===== src/rtl/rv32_pkg.sv =====
// rtl/rv32_pkg.sv - shared FSM states, opcodes, immediate formats and ALU codes
// Contents: state_t enum, OP_TYPE_* opcodes, EXT_* immediate formats,
//           WB_* write-back selects, funct7 classes and the alu_op helper.
package rv32_pkg;

  typedef enum logic [3:0] {
    FETCH,
    DECODE,
    R_EXE,
    I_EXE,
    B_EXE,
    LU_EXE,
    AU_EXE,
    J_EXE,
    JL_EXE,
    S_EXE,
    S_MEM,
    L_EXE,
    L_MEM,
    L_WB,
    ILLEGAL
  } state_t;

  localparam logic [6:0] OP_TYPE_R  = 7'b0110011;
  localparam logic [6:0] OP_TYPE_I  = 7'b0010011;
  localparam logic [6:0] OP_TYPE_B  = 7'b1100011;
  localparam logic [6:0] OP_TYPE_LU = 7'b0110111;
  localparam logic [6:0] OP_TYPE_AU = 7'b0010111;
  localparam logic [6:0] OP_TYPE_J  = 7'b1101111;
  localparam logic [6:0] OP_TYPE_JL = 7'b1100111;
  localparam logic [6:0] OP_TYPE_S  = 7'b0100011;
  localparam logic [6:0] OP_TYPE_L  = 7'b0000011;

  localparam logic [2:0] EXT_I = 3'b000;
  localparam logic [2:0] EXT_S = 3'b001;
  localparam logic [2:0] EXT_B = 3'b010;
  localparam logic [2:0] EXT_U = 3'b011;
  localparam logic [2:0] EXT_J = 3'b100;

  localparam logic [1:0] WB_ALU = 2'b00;
  localparam logic [1:0] WB_MEM = 2'b01;
  localparam logic [1:0] WB_IMM = 2'b10;
  localparam logic [1:0] WB_PC  = 2'b11;

  localparam logic [6:0] F7_BASE = 7'b0000000;
  localparam logic [6:0] F7_ALT  = 7'b0100000;
  localparam logic [6:0] F7_MEXT = 7'b0000001;

  localparam logic [4:0] ALU_ADD = 5'b00000;

  // ALU op layout: {M-extension, alternate (funct7[5]), funct3}
  function automatic logic [4:0] alu_op(input logic mext, input logic alt,
                                        input logic [2:0] f3);
    return {mext, alt, f3};
  endfunction

endpackage


===== src/rtl/alu_decoder.sv =====
// rtl/alu_decoder.sv - combinational ALU operation decode from instruction fields
// Ports: op[6:0], funct3[2:0], funct7[6:0] in; alu_control[4:0] out.
// Parameter EN_MEXT: nonzero decodes RV32M R-type ops onto the M-op bit.
module alu_decoder
  import rv32_pkg::*;
#(
  parameter int EN_MEXT = 0
) (
  input  logic [6:0] op,
  input  logic [2:0] funct3,
  input  logic [6:0] funct7,
  output logic [4:0] alu_control
);

  always_comb begin
    alu_control = ALU_ADD;
    case (op)
      OP_TYPE_R: begin
        if ((EN_MEXT != 0) && (funct7 == F7_MEXT)) begin
          alu_control = alu_op(1'b1, 1'b0, funct3);
        end else begin
          alu_control = alu_op(1'b0, funct7[5], funct3);
        end
      end
      OP_TYPE_I: begin
        // Only shifts carry an arithmetic/logical selector in funct7[5];
        // for other I-type ops that bit belongs to the immediate.
        if ((funct3 == 3'b001) || (funct3 == 3'b101)) begin
          alu_control = alu_op(1'b0, funct7[5], funct3);
        end else begin
          alu_control = alu_op(1'b0, 1'b0, funct3);
        end
      end
      OP_TYPE_B: alu_control = alu_op(1'b0, 1'b0, funct3);
      default:   alu_control = ALU_ADD;
    endcase
  end

endmodule


===== src/rtl/multicycle_control_unit.sv =====
// rtl/multicycle_control_unit.sv - multicycle RV32I control FSM with retired-instruction counter
// Ports: clk, reset_n (async active-low); op, funct3, funct7 instruction fields;
//        dmem_ready memory handshake; PCEn, IREn, regFile_wr_en, AluSrcMuxSel,
//        RFWriteDataSrcMuxSel[1:0], dataMem_wr_en, dataMem_rd_en, extType[2:0],
//        Bbranch, Jbranch, JIbranch, ALUControl[4:0], illegal_instr, instret[CNT_W-1:0].
module multicycle_control_unit
  import rv32_pkg::*;
#(
  parameter int EN_MEXT  = 0,
  parameter int MEM_WAIT = 1,
  parameter int CNT_W    = 32
) (
  input  logic             clk,
  input  logic             reset_n,
  input  logic [6:0]       op,
  input  logic [2:0]       funct3,
  input  logic [6:0]       funct7,
  input  logic             dmem_ready,
  output logic             PCEn,
  output logic             IREn,
  output logic             regFile_wr_en,
  output logic             AluSrcMuxSel,
  output logic [1:0]       RFWriteDataSrcMuxSel,
  output logic             dataMem_wr_en,
  output logic             dataMem_rd_en,
  output logic [2:0]       extType,
  output logic             Bbranch,
  output logic             Jbranch,
  output logic             JIbranch,
  output logic [4:0]       ALUControl,
  output logic             illegal_instr,
  output logic [CNT_W-1:0] instret
);

  state_t     state;
  logic [4:0] alu_control;
  logic       r_legal;
  logic       mem_done;

  alu_decoder #(.EN_MEXT(EN_MEXT)) u_alu_decoder (
    .op          (op),
    .funct3      (funct3),
    .funct7      (funct7),
    .alu_control (alu_control)
  );

  // R-type is defined only for the base, alternate and (optionally) M funct7 classes.
  assign r_legal = (funct7 == F7_BASE) || (funct7 == F7_ALT) ||
                   ((EN_MEXT != 0) && (funct7 == F7_MEXT));

  // Without memory wait states the access phase always completes in one cycle.
  assign mem_done = (MEM_WAIT == 0) || dmem_ready;

  always_ff @(posedge clk or negedge reset_n) begin
    if (!reset_n) begin
      state   <= FETCH;
      instret <= '0;
    end else begin
      // A skipped illegal instruction advances the PC but does not retire.
      if (PCEn && (state != ILLEGAL)) begin
        instret <= instret + CNT_W'(1);
      end
      case (state)
        FETCH: state <= DECODE;
        DECODE: begin
          case (op)
            OP_TYPE_R:  state <= r_legal ? R_EXE : ILLEGAL;
            OP_TYPE_I:  state <= I_EXE;
            OP_TYPE_B:  state <= B_EXE;
            OP_TYPE_LU: state <= LU_EXE;
            OP_TYPE_AU: state <= AU_EXE;
            OP_TYPE_J:  state <= J_EXE;
            OP_TYPE_JL: state <= JL_EXE;
            OP_TYPE_S:  state <= S_EXE;
            OP_TYPE_L:  state <= L_EXE;
            default:    state <= ILLEGAL;
          endcase
        end
        S_EXE: state <= S_MEM;
        S_MEM: if (mem_done) state <= FETCH;
        L_EXE: state <= L_MEM;
        L_MEM: if (mem_done) state <= L_WB;
        default: state <= FETCH;
      endcase
    end
  end

  always_comb begin
    PCEn                 = 1'b0;
    IREn                 = 1'b0;
    regFile_wr_en        = 1'b0;
    AluSrcMuxSel         = 1'b0;
    RFWriteDataSrcMuxSel = WB_ALU;
    dataMem_wr_en        = 1'b0;
    dataMem_rd_en        = 1'b0;
    extType              = EXT_I;
    Bbranch              = 1'b0;
    Jbranch              = 1'b0;
    JIbranch             = 1'b0;
    ALUControl           = ALU_ADD;
    illegal_instr        = 1'b0;
    case (state)
      FETCH: IREn = 1'b1;
      R_EXE: begin
        PCEn          = 1'b1;
        regFile_wr_en = 1'b1;
        ALUControl    = alu_control;
      end
      I_EXE: begin
        PCEn          = 1'b1;
        regFile_wr_en = 1'b1;
        AluSrcMuxSel  = 1'b1;
        extType       = EXT_I;
        ALUControl    = alu_control;
      end
      B_EXE: begin
        PCEn       = 1'b1;
        Bbranch    = 1'b1;
        extType    = EXT_B;
        ALUControl = alu_control;
      end
      LU_EXE: begin
        PCEn                 = 1'b1;
        regFile_wr_en        = 1'b1;
        RFWriteDataSrcMuxSel = WB_IMM;
        extType              = EXT_U;
      end
      AU_EXE: begin
        PCEn                 = 1'b1;
        regFile_wr_en        = 1'b1;
        AluSrcMuxSel         = 1'b1;
        RFWriteDataSrcMuxSel = WB_PC;
        extType              = EXT_U;
      end
      J_EXE: begin
        PCEn                 = 1'b1;
        regFile_wr_en        = 1'b1;
        Jbranch              = 1'b1;
        RFWriteDataSrcMuxSel = WB_PC;
        extType              = EXT_J;
      end
      JL_EXE: begin
        PCEn                 = 1'b1;
        regFile_wr_en        = 1'b1;
        JIbranch             = 1'b1;
        AluSrcMuxSel         = 1'b1;
        RFWriteDataSrcMuxSel = WB_PC;
        extType              = EXT_I;
      end
      S_EXE: begin
        AluSrcMuxSel = 1'b1;
        extType      = EXT_S;
      end
      S_MEM: begin
        dataMem_wr_en = 1'b1;
        PCEn          = mem_done;
      end
      L_EXE: begin
        AluSrcMuxSel = 1'b1;
        extType      = EXT_I;
      end
      L_MEM: dataMem_rd_en = 1'b1;
      L_WB: begin
        PCEn                 = 1'b1;
        regFile_wr_en        = 1'b1;
        RFWriteDataSrcMuxSel = WB_MEM;
      end
      ILLEGAL: begin
        PCEn          = 1'b1;
        illegal_instr = 1'b1;
      end
      default: ;
    endcase
  end

endmodule


===== config.mk =====
export PLATFORM = asap7
export DESIGN_NAME = multicycle_control_unit
export DESIGN_NICKNAME = d
export VERILOG_FILES = /design/src/rtl/rv32_pkg.sv /design/src/rtl/alu_decoder.sv /design/src/rtl/multicycle_control_unit.sv
export SDC_FILE = /design/constraint.sdc
export NUM_CORES = 1
export LEC_CHECK = 0
export BUFFER_PORTS_ARGS = -buffer_cell BUFx2_ASAP7_75t_R
export CORE_ASPECT_RATIO = 1.25
export CORE_MARGIN = 0.75
export CORE_UTILIZATION = 35
export CORNER = BC
export CTS_CLUSTER_DIAMETER = 5
export DETAILED_ROUTE_END_ITERATION = 10
export HOLD_SLACK_MARGIN = 6.0
export PLACE_DENSITY = 0.67
export SLEW_MARGIN = 20
export SYNTH_ARGS = -nofsm -noshare
export SYNTH_HDL_FRONTEND = slang
export SYNTH_SLANG_ARGS = --single-unit

===== constraint.sdc =====
# times in ps, capacitances in fF
create_clock -name clk -period 290 [get_ports clk]
set_clock_uncertainty 10 [all_clocks]
set_input_delay 29 -clock clk [delete_from_list [all_inputs] [get_ports clk]]
set_output_delay 29 -clock clk [all_outputs]
set_load 1 [all_outputs]

-- Yosys cells after proc, flatten, opt, wreduce, memory -nomap -nowiden
Cells that the tools add are included.
- reductions and logical operators: 12
- equality and inequality tests: 29
- order comparisons: 0
- div/mod/pow operators: 0
- shift-type cells: 0
- bitwise operators: 0
- add/subtract/negate cells: 1
- $mul: 0
- multiplexer cells: 20
- operators by type and width (cell ; count):
    case mux 4 bit (9 select lines) ; 1
    adder 32 x 1 -> 32 bit (second input constant) ; 1
    equality test 4 bit (second input constant) ; 7
    equality test 7 x 6 -> 1 bit (second input constant) ; 4
    case mux 4 bit (6 select lines) ; 1
    equality test 7 bit (second input constant) ; 3
    equality test 4 x 3 -> 1 bit (second input constant) ; 4
    2-to-1 mux 4 bit ; 4
    case mux 5 bit (3 select lines) ; 1
    equality test 7 x 5 -> 1 bit (second input constant) ; 2
    case mux 3 bit (4 select lines) ; 1
    2-to-1 mux 1 bit ; 9
    OR reduction 9 bit ; 1
    equality test 4 x 2 -> 1 bit (second input constant) ; 2
    equality test 7 x 2 -> 1 bit (second input constant) ; 1
    logical NOT 7 bit ; 1
    OR reduction 7 bit ; 1
    case mux 2 bit (3 select lines) ; 1
    OR reduction 3 bit ; 2
    2-to-1 mux 5 bit ; 1
    OR reduction 5 bit ; 1
    equality test 4 x 1 -> 1 bit (second input constant) ; 1
    logical NOT 4 bit ; 1
    != test 2 bit (second input constant) ; 2
    8 further kinds ; 9
- RAM bits: 0
- output and inout bits: 52
- flip-flop bits (word level): 36
- latch bits: 0
- memories kept: 0
- bits in read-only memories: 0

-- Depth between registers and ports, before layout
Gate-level depths: netlist of run 1.
- depth in word-level cells: 5
- gate-level depth with buffers: 7
- depth with buffers taken out: 5

-- Modules after synthesis
A second synthesis of run 1 with hierarchy kept.
- cell total of the unflattened synthesis: 271
- area, all modules: 35.415 um^2
- by module, submodules not included (module ; area an instance (um^2) ; instances ; cells each ; sequential area each (um^2)):
    multicycle_control_unit ; 34.278 ; 1 ; 257 ; 13.647
    alu_decoder ; 1.137 ; 1 ; 14 ; 0.000

-- Worst setup path after synthesis of run 1
OpenSTA, ideal clock, no wires.
- kind: flip-flop to flip-flop
- from: register instret[1]
- to: register instret[20]
- setup time: 15.3 ps
- slack: 73.8 ps
- stages on the path, launching flop included: 7
- arrival: 190.9 ps
- buffers on the path: 1
- cell sequence: DFFASRHQNx1 > OR4x2 > OR4x1 > AO31x2 > BUFx6f > OR4x1 > XNOR2x1
- longest elaborated chain between the ends: 1
- RTL lines (what ; line ; RTL):
    from (decl) ; multicycle_control_unit.sv:32 ; output logic [CNT_W-1:0] instret
    from (signal assigned) ; multicycle_control_unit.sv:61 ; instret <= instret + CNT_W'(1);
    adder 32 x 1 -> 32 bit ; multicycle_control_unit.sv:61 ;
Every way passes these cells.
A chain may end at the register's enable or synchronous reset.

-- Worst setup path after layout of run 1
- from: register state[1]
- to: output port ALUControl[1]
- longest elaborated chain between the ends: 3
- elaborated cells between the ends (all ways): 5
- RTL lines (what ; line ; RTL):
    from (decl) ; multicycle_control_unit.sv:35 ; state_t state;
    from (signal assigned) ; multicycle_control_unit.sv:67 ; OP_TYPE_R: state <= r_legal ? R_EXE : ILLEGAL;
    equality test 4 x 3 -> 1 bit or equality test 4 x 2 -> 1 bit (tied branches) ; multicycle_control_unit.sv:102 ; case (state)
    OR reduction 3 bit (no source line) * ; - ;
    2-to-1 mux 5 bit * ; multicycle_control_unit.sv:102 ;
    to (decl) ; multicycle_control_unit.sv:30 ; output logic [4:0] ALUControl,
Mark *: on every way between the ends. The rest lies on a longest branch, timed or not.

==> results of run 1 <==
[worst max-delay path by stage]
stage | to | slack, ps | cells after the start
6_report | ALUControl[1] | 23 | 6
5_1_grt | ALUControl[1] | 16 | 6
4_1_cts | ALUControl[1] | 23 | 6
3_5_place_dp | instret[16]$_DFFE_PN0P_ | 56 | 5
3_3_place_gp | instret[25]$_DFFE_PN0P_ | 59 | 5
2_1_floorplan | instret[20]$_DFFE_PN0P_ | 74 | 6
[layer usage]
layer	global-route usage	up-vias
M4	0.0224	37
M3	0.146	147
M1	-	1048
M5	0.0174	0
M2	0.129	1458
M7	0	-
M6	0	0
[cell families after synthesis]
logic type      after synthesis  share of synthesized area
compound gates               39                      0.126
buf+inv                      56                     0.0874
xor+xnor                     29                      0.134
simple gates                 98                      0.264
flops                        36                      0.386
other cells                   2                    0.00247
[registers in the layout, summed over array words and instances (netlist names)]
register / cells
instret: 32
state: 4
[worst max-delay path, cell delays in order (launching register included)]
cell         delay (ps)
DFFASRHQNx1          55
BUFx3                29
AND3x1               30
OA211x2              25
OA21x2               19
AND2x2               15
BUFx2                13
[final cells by class]
class                   count  area [um^2]  share of cell area
multi-input cells         166         18.5               0.417
flip-flops and latches     36         13.6               0.307
repair buffers             75         5.53               0.124
well taps                  82         2.39              0.0538
inverters                  42         1.85              0.0417
tie cells                  37         1.62              0.0364
clock buffers               7        0.860              0.0194
[synth_stat cells (2+ instances only)]
cell | count | area (um^2)
OR4x2 | 2 | 0.233
NOR2x1 | 7 | 0.612
OR3x1 | 20 | 1.75
OR4x1 | 20 | 2.04
OR3x2 | 2 | 0.204
INVx1 | 41 | 1.79
AND4x1 | 7 | 0.714
AND3x1 | 10 | 0.875
NAND2x1 | 6 | 0.525
AO21x1 | 11 | 0.962
AO32x1 | 5 | 0.583
AO31x2 | 2 | 0.467
OR3x4 | 2 | 0.262
AND2x2 | 15 | 1.31
OAI21x1 | 5 | 0.583
OA21x2 | 7 | 0.714
XNOR2x2 | 21 | 3.37
BUFx6f | 2 | 0.292
OA211x2 | 4 | 0.467
XNOR2x1 | 7 | 1.22
DFFASRHQNx1 | 36 | 13.6
AOI21x1 | 2 | 0.233
BUFx2 | 9 | 0.656
OR5x1 | 5 | 0.583
BUFx3 | 2 | 0.175
[through the flow]
stage | power, mW | hold WS (ps) | cell area, um^2
global placement | 0.700 | 31.9 | 43.5
finish | 0.830 | 7.40 | 44.4
floorplan | 0.617 | 2.10 | 36.9
CTS | 0.836 | 6.88 | 44.4
detailed placement | 0.705 | 32.3 | 43.5
global route | 0.863 | 6.62 | 44.4
[power groups by stage]
stage | clock [mW] | combinational (mW) | sequential (mW)
finish | 0.131 | 0.437 | 0.262
global route | 0.139 | 0.459 | 0.265
CTS | 0.133 | 0.441 | 0.262
detailed placement | 0 | 0.439 | 0.266
global placement | 0 | 0.436 | 0.265
floorplan | 0 | 0.360 | 0.256
[placed cells by master, fill, tap and decap left out, drive strengths merged, types with 2 or more instances in the layout]
master,instances
BUF,82
INV,42
DFFASRHQN,36
TIEHI,36
XNOR2,28
OR3,24
OR4,22
AND2,15
AO21,11
AND3,11
NOR2,7
OA21,7
AND4,7
NAND2,6
AO32,5
OAI21,5
OR5,5
OA211,4
AO31,2
AOI21,2
==> impl_metrics.ini, run 1 <==
[run_status]
outcome = complete, no violations

[floorplan]
initial_core_util = 0.356
pin_count = 72
die_width_um = 10.5
fp-row-count = 41
die_y_um = 12.7
core_region_area_um2 = 99.2
die-area_um2 = 134

[finish]
fin_nets = 383
layout.cells.non_filler = 445
antennaDiodeCount = 0
drive_above_1_share = 0.388
fin_util = 0.448
syn_to_final_growth_pct = 25.7
fillers = 528

[clocking]
cts.htree.levels = 2
clockRootBuffer = BUFx4
cts.repair.resized = 0
cts_tree = built
numCtsBuffers = 5
cts_hold_buf = 1
cts.clk_slew.worst_paths_ps = 15
clock-sinks = 36
post-cts-setup-buffer-count = 0
clock_latency_ps = 41
clockBufferDepth = 2

[timing]
fin_ws_ps = 23.2
rsz0062_at_grt = false
hold_viol_final = 0
slew_viol_final = 0
setup_tns_ps = 0
relSlewSlack = 0.643
min_period_over_period = 0.920
timing.fmax_ghz = 3.75
worstMarginPinSlew_ps = 114
fin_crit_ps = 267
final-setup-viol-count = 0

[placed_design]
portBuffers = 70
place_congestion = 0.542
dp_cells = 437
hpwl_um = 549
dpl_worst_slack_ps = 56.0

[route]
viasPerCell = 6.04
vias = 2690
dr_wl_m4_um = 57
routed.top_layer = M5
drt_iter0_drc = 54
drtAntennaViolNets = 0
firstDrtPassIters = 3
wl_um = 694
wl_per_cell_um = 1.56
wl_m2_um = 236
drc_errors = 0
dr_wl_m3_um = 378

[worst_hold_path]
min_from = op[4]
hold_end = state[0]$_DFFE_PN0P_
hp-class = in -> reg
whs_path_depth = 3

[run]
max_cap_viol_count = 0

[grt]
grt_pass1_wl_um = 1160
grt_max_degree = 37
grt_pass1_vias = 2647
grt_usage = 0.0651
gr-total-overflow = 0

[critical_path]
r2r_start = instret[1]$_DFFE_PN0P_
required_ps = 251
worstSetupStartpointType = register
r2r_end = instret[25]$_DFFE_PN0P_
cp_max_fo = 16
critPathCaptureType = output port
reg2reg_slack_ps = 51
rr_worst_depth = 5
critical_path_arrival_ps = 228
crit_type = reg -> out
crit_start = state[1]$_DFFE_PN0P_

[pwr]
p_seq_frac = 0.316
internal_power_uw = 513
p_switching_uw = 317
p_comb_frac = 0.526
power_leakage_nw = 25.6
powerDensity_nw_per_um2 = 18700
peakVddDrop_mv = 5.00
clock_power_share = 0.158
sw_frac_of_total = 0.382

[logic_synthesis]
synthCells = 260
ys_ff_latch = 36
syn_area_um2 = 35.4
ys.warnings.count = 1
avgSynthCellArea_um2 = 0.136
netlist-cell-type-count = 35
async_reset_ff_frac = 1.00
synthFlopType = DFFASRHQNx1
ys_seq_area_frac = 0.386
No activity file was read; power rests on OpenSTA's default activity.
==> inputs of run 2 (changes only) <==
--- a/config.mk
+++ b/config.mk
@@ -7,12 +7,15 @@
 export LEC_CHECK = 0
 export BUFFER_PORTS_ARGS = -buffer_cell BUFx2_ASAP7_75t_R
+export CELL_PAD_IN_SITES_DETAIL_PLACEMENT = 0
+export CELL_PAD_IN_SITES_GLOBAL_PLACEMENT = 1
 export CORE_ASPECT_RATIO = 1.25
 export CORE_MARGIN = 0.75
 export CORE_UTILIZATION = 35
 export CORNER = BC
+export CTS_BUF_LIST = BUFx4_ASAP7_75t_R
 export CTS_CLUSTER_DIAMETER = 5
 export DETAILED_ROUTE_END_ITERATION = 10
 export HOLD_SLACK_MARGIN = 6.0
-export PLACE_DENSITY = 0.67
+export PLACE_DENSITY = 0.79
 export SLEW_MARGIN = 20
 export SYNTH_ARGS = -nofsm -noshare
--- a/constraint.sdc
+++ b/constraint.sdc
@@ -4,3 +4,3 @@
 set_input_delay 29 -clock clk [delete_from_list [all_inputs] [get_ports clk]]
 set_output_delay 29 -clock clk [all_outputs]
-set_load 1 [all_outputs]
+set_load 10 [all_outputs]
==> run 2 against run 1 <==
  * Cell count rose by 0.22%
  * Combinational power rose by 43%
  * Via count rose by 0.37%
  * Register-to-register slack improved by 3 ps
  * First-iteration DRC count rose by 110%
  * Highest routed layer unchanged
==> impl_metrics.ini, run 2 (synthesis gave the netlist of run 1 again) <==
[run_status]
outcome = complete, no violations

[grt]
grt_usage = 0.0650
grt_max_degree = 37
grt_pass1_vias = 2691
m3_usage = 0.146
use_m4 = 0.0218
busiest_layer = M3
grt_pass1_wl_um = 1170
gr-total-overflow = 0
use_m2 = 0.128

[pwr]
peakVddDrop_mv = 7.08
powerDensity_nw_per_um2 = 22800
power_leakage_nw = 25.4
report.power.total_mw = 1.01

[timing]
whs_ps = 3.85
hold_viol_final = 0
setup_tns_ps = 0
fin_ws_ps = 18.1
timing.fmax_ghz = 3.68
relSlewSlack = 0.606
final-setup-viol-count = 0
min_period_over_period = 0.938
fin_crit_ps = 272
worstMarginPinSlew_ps = 126
rsz0062_at_grt = false
slew_viol_final = 0

[floorplan]
die_y_um = 12.7
die-area_um2 = 134
fp-row-count = 41
initial_core_util = 0.356
pin_count = 72
core_region_area_um2 = 99.2
die_width_um = 10.5

[placed_design]
place_congestion = 0.533
dpl_worst_slack_ps = 56.3
portBuffers = 70
place_area_um2 = 43.5
hpwl_um = 554
dp_cells = 437

[finish]
multi_input_area_um2 = 18.5
top_register = instret
drive_above_1_share = 0.390
syn_to_final_growth_pct = 25.2
largestRegisters = instret: 32 flops, state: 4 flops
final_common_cell = BUFx2
fin_nets = 383
fillers = 557
fin_util = 0.446
antennaDiodeCount = 0
largest_register_ffs = 32
final_cell_mix = BUFx2 (71), INVx1 (41), DFFASRHQNx1 (36), TIEHIx1 (36), XNOR2x2 (21)
seqCellArea_um2 = 13.6
layout.cells.non_filler = 446
stdcell_area_um2 = 44.3

[clocking]
clock-sinks = 36
clock_latency_ps = 41
cts.clk_slew.worst_paths_ps = 17
cts_tree = built
cts_hold_buf = 1
cts.repair.resized = 0
clockRootBuffer = BUFx4
numCtsBuffers = 5
clockBufferDepth = 2
cts.htree.levels = 2
post-cts-setup-buffer-count = 0

[critical_path]
critical_path_arrival_ps = 233
crit_type = reg -> out
cp_max_fo = 12
critPathCaptureType = output port
worstSetupStartpointType = register
required_ps = 251

[route]
wl_um = 697
firstDrtPassIters = 2
vias = 2700
drtAntennaViolNets = 0
drt_iter0_drc = 114
drc_errors = 0
wl_per_cell_um = 1.56
viasPerCell = 6.05

[run]
max_cap_viol_count = 0

[worst_hold_path]
hp-class = in -> async
## run 2: cell count changes in the layout (fill, tap and decap cells not counted), sizes merged
| cell | before | now |
|---|---|---|
| INV | 42 | 45 |
| BUF | 82 | 80 |
## run 2: report_power, final
part	internal [mW]	switching (mW)
registers	0.218	0.0537
clock network	0.0454	0.0647
logic	0.227	0.401
total	0.490	0.519
## run 2: path summary, 6_finish.rpt
check | startpoint | slack, ps | cells past startpoint | end
hold / removal | reset_n | 4 | 2 | instret[28]$_DFFE_PN0P_
setup / recovery | state[2]$_DFFE_PN0P_ | 18 | 6 | ALUControl[2]
setup reg to reg | instret[1]$_DFFE_PN0P_ | 54 | 5 | instret[16]$_DFFE_PN0P_
min in group clk | op[4] | 7 | 3 | state[0]$_DFFE_PN0P_
max in group asynchronous | reset_n | 237 | 2 | instret[3]$_DFFE_PN0P_
hold reg to reg | instret[31]$_DFFE_PN0P_ | 32 | 2 | instret[31]$_DFFE_PN0P_
## run 2: layout make-up
class	instances	area share
multi-input combinational	166	0.419
sequential	36	0.308
timing repair buffer	75	0.125
tap	82	0.0540
inverter	42	0.0418
tie	37	0.0366
clock buffer	5	0.0115
clock inverter	3	0.00428
## run 2: routing by layer
| layer | vias up | wire length [um] |
|---|---|---|
| M1 | 1049 | - |
| M2 | 1470 | 249 |
| M3 | 140 | 373 |
| M4 | 41 | 51 |
| M5 | 0 | 22 |
| M6 | 0 | 0 |
| M7 | - | 0 |
## run 2: critical path, stage by stage (launching register included)
cell,delay [ps]
DFFASRHQNx1,44
INVx1,32
AND3x1,30
OA211x2,24
OA21x2,19
AND2x2,15
BUFx2,25
==> inputs of run 3 (changes only) <==
PLACE_DENSITY = 0.8   (was 0.79)
SYNTH_HIERARCHICAL = 1   (was unset)
SYNTH_MINIMUM_KEEP_SIZE = 0   (was unset)
==> run 3 against run 2 <==
  * Fmax increased by 1.4%
  * Sequential share of layout area decreased by 0.38 points
  * First-iteration DRC count decreased by 30%
  * Cell count increased by 3.4%
  * Critical path type unchanged
==> impl_metrics.ini, run 3 <==
[placed_design]
hpwl_um = 594
place_congestion = 0.551
place_area_um2 = 44.0
portBuffers = 70
dp_cells = 452

[timing]
min_period_over_period = 0.924
worstMarginPinSlew_ps = 132
fin_crit_ps = 268
timing.fmax_ghz = 3.73
hold_viol_final = 0
slew_viol_final = 0
relSlewSlack = 0.589
whs_ps = 4.12
rsz0062_at_grt = false
final-setup-viol-count = 0
setup_tns_ps = 0

[finish]
top_register = instret
stdcell_area_um2 = 44.8
syn_to_final_growth_pct = 26.6
fillers = 571
final_cell_mix = BUFx2 (71), INVx1 (46), DFFASRHQNx1 (36), TIEHIx1 (36), XNOR2x2 (24)
antennaDiodeCount = 0
drive_above_1_share = 0.393
final_common_cell = BUFx2
largest_register_ffs = 32
layout.cells.non_filler = 461
largestRegisters = instret: 32 flops, state: 4 flops
fin_nets = 398

[pwr]
peakVddDrop_mv = 5.74
powerDensity_nw_per_um2 = 19800
power_leakage_nw = 24.4

[logic_synthesis]
ys_ff_latch = 36
synth_top_area_share = 0.385
synth_common_cells = INVx1 (46), DFFASRHQNx1 (36), XNOR2x2 (24), OR3x1 (20)
synthCells = 271
synth_most_common_cell = INVx1
synthFlopType = DFFASRHQNx1
netlist-cell-type-count = 30
synth_area_leader_cell = DFFASRHQNx1
ys.warnings.count = 33
async_reset_ff_frac = 1.00
avgSynthCellArea_um2 = 0.131
synthTopCellsByArea = DFFASRHQNx1 (39%), XNOR2x2 (11%), INVx1 (5.7%), OR3x1 (4.9%), OA21x2 (3.7%)
ys_seq_area_frac = 0.385
syn_area_um2 = 35.4

[clocking]
clock_latency_ps = 42
post-cts-setup-buffer-count = 0
clock-sinks = 36
clockBufferDepth = 2
cts.clk_slew.worst_paths_ps = 16
cts.htree.levels = 2
cts_tree = built
clockRootBuffer = BUFx4
numCtsBuffers = 5

[route]
wl_um = 742
drt_iter0_drc = 80
vias = 2767
viasPerCell = 6.00
routed.top_layer = M5
wl_m2_um = 249
dr_wl_m4_um = 54
drtAntennaViolNets = 0
drc_errors = 0
dr_wl_m3_um = 418
wl_per_cell_um = 1.61
firstDrtPassIters = 4

[worst_hold_path]
hp-class = in -> async

[run]
max_cap_viol_count = 0

[critical_path]
worstSetupStartpointType = register
critPathCaptureType = output port
r2r_start = instret[3]$_DFFE_PN0P_
critical_path_arrival_ps = 229
r2r_end = instret[20]$_DFFE_PN0P_
reg2reg_slack_ps = 36
crit_type = reg -> out
cp_max_fo = 11
rr_worst_depth = 7
required_ps = 251

[grt]
gr-total-overflow = 0
grt_usage = 0.0708
grt_pass1_wl_um = 1240
grt_pass1_vias = 2794
grt_max_degree = 37

[run_status]
outcome = complete, no violations

[floorplan]
die_y_um = 12.7
initial_core_util = 0.357
die-area_um2 = 134
fp-row-count = 41
pin_count = 72
core_region_area_um2 = 99.2
die_width_um = 10.5
## run 3: worst max-delay path by stage
stage                              endpoint  cells after the start               startpoint
finish                        ALUControl[1]                      6     state[1]$_DFFE_PN0P_
global route                  ALUControl[0]                      6     state[1]$_DFFE_PN0P_
CTS                           ALUControl[0]                      6     state[1]$_DFFE_PN0P_
detailed placement  instret[20]$_DFFE_PN0P_                      7   instret[3]$_DFFE_PN0P_
global placement    instret[20]$_DFFE_PN0P_                      7   instret[3]$_DFFE_PN0P_
floorplan           instret[29]$_DFFE_PN0P_                      7  instret[10]$_DFFE_PN0P_
## run 3: cells by family after synthesis
family | after synthesis | share of synthesized area
and+or+nand+nor | 102 | 0.268
buffers and inverters | 58 | 0.0832
AOI/OAI and AO/OA | 46 | 0.138
DFF | 36 | 0.385
xor gates and xnor gates | 27 | 0.124
other | 2 | 0.00247
## run 3: layout make-up
class,instances,area (um^2),share of cell area
inverter,47,2.07,0.0462
clock inverter,2,0.131,0.00293
multi-input combinational,175,18.7,0.418
timing repair buffer,76,5.61,0.125
tap,82,2.39,0.0534
tie,37,1.62,0.0361
sequential,36,13.6,0.304
clock buffer,6,0.612,0.0137
## run 3: where the power goes
part           switching, mW  internal [mW]  total, mW
clock                 0.0633         0.0523      0.116
sequential            0.0325          0.181      0.213
combinational          0.362          0.198      0.560
## run 3: repair_timing
action,4_1_cts,5_1_grt
hold buffers,1,0
hold endpoints to repair,36,0
gates resized for setup,0,0
## run 3: critical path: stages (launching register included)
cell and delay [ps]:
DFFASRHQNx1 61, BUFx3 29, NAND2x1 15, NOR2x1 12, AO21x1 25, AND3x1 17
BUFx2 25
## run 3: metrics by stage
step                      utilization  power, mW  setup slack [ps]
after floorplan                     -      0.676              47.9
after detailed placement        0.443      0.779              40.9
after global routing            0.452      0.920              13.0
final                           0.452      0.889              22.0
after global placement          0.443      0.777              41.3
after CTS                       0.452      0.895              21.8
## run 3: layer usage
metal,global-route usage,vias to the layer above
M1,-,1081
M7,0,-
M2,0.129,1501
M6,0,0
M3,0.167,144
M4,0.0253,41
M5,0.0199,0
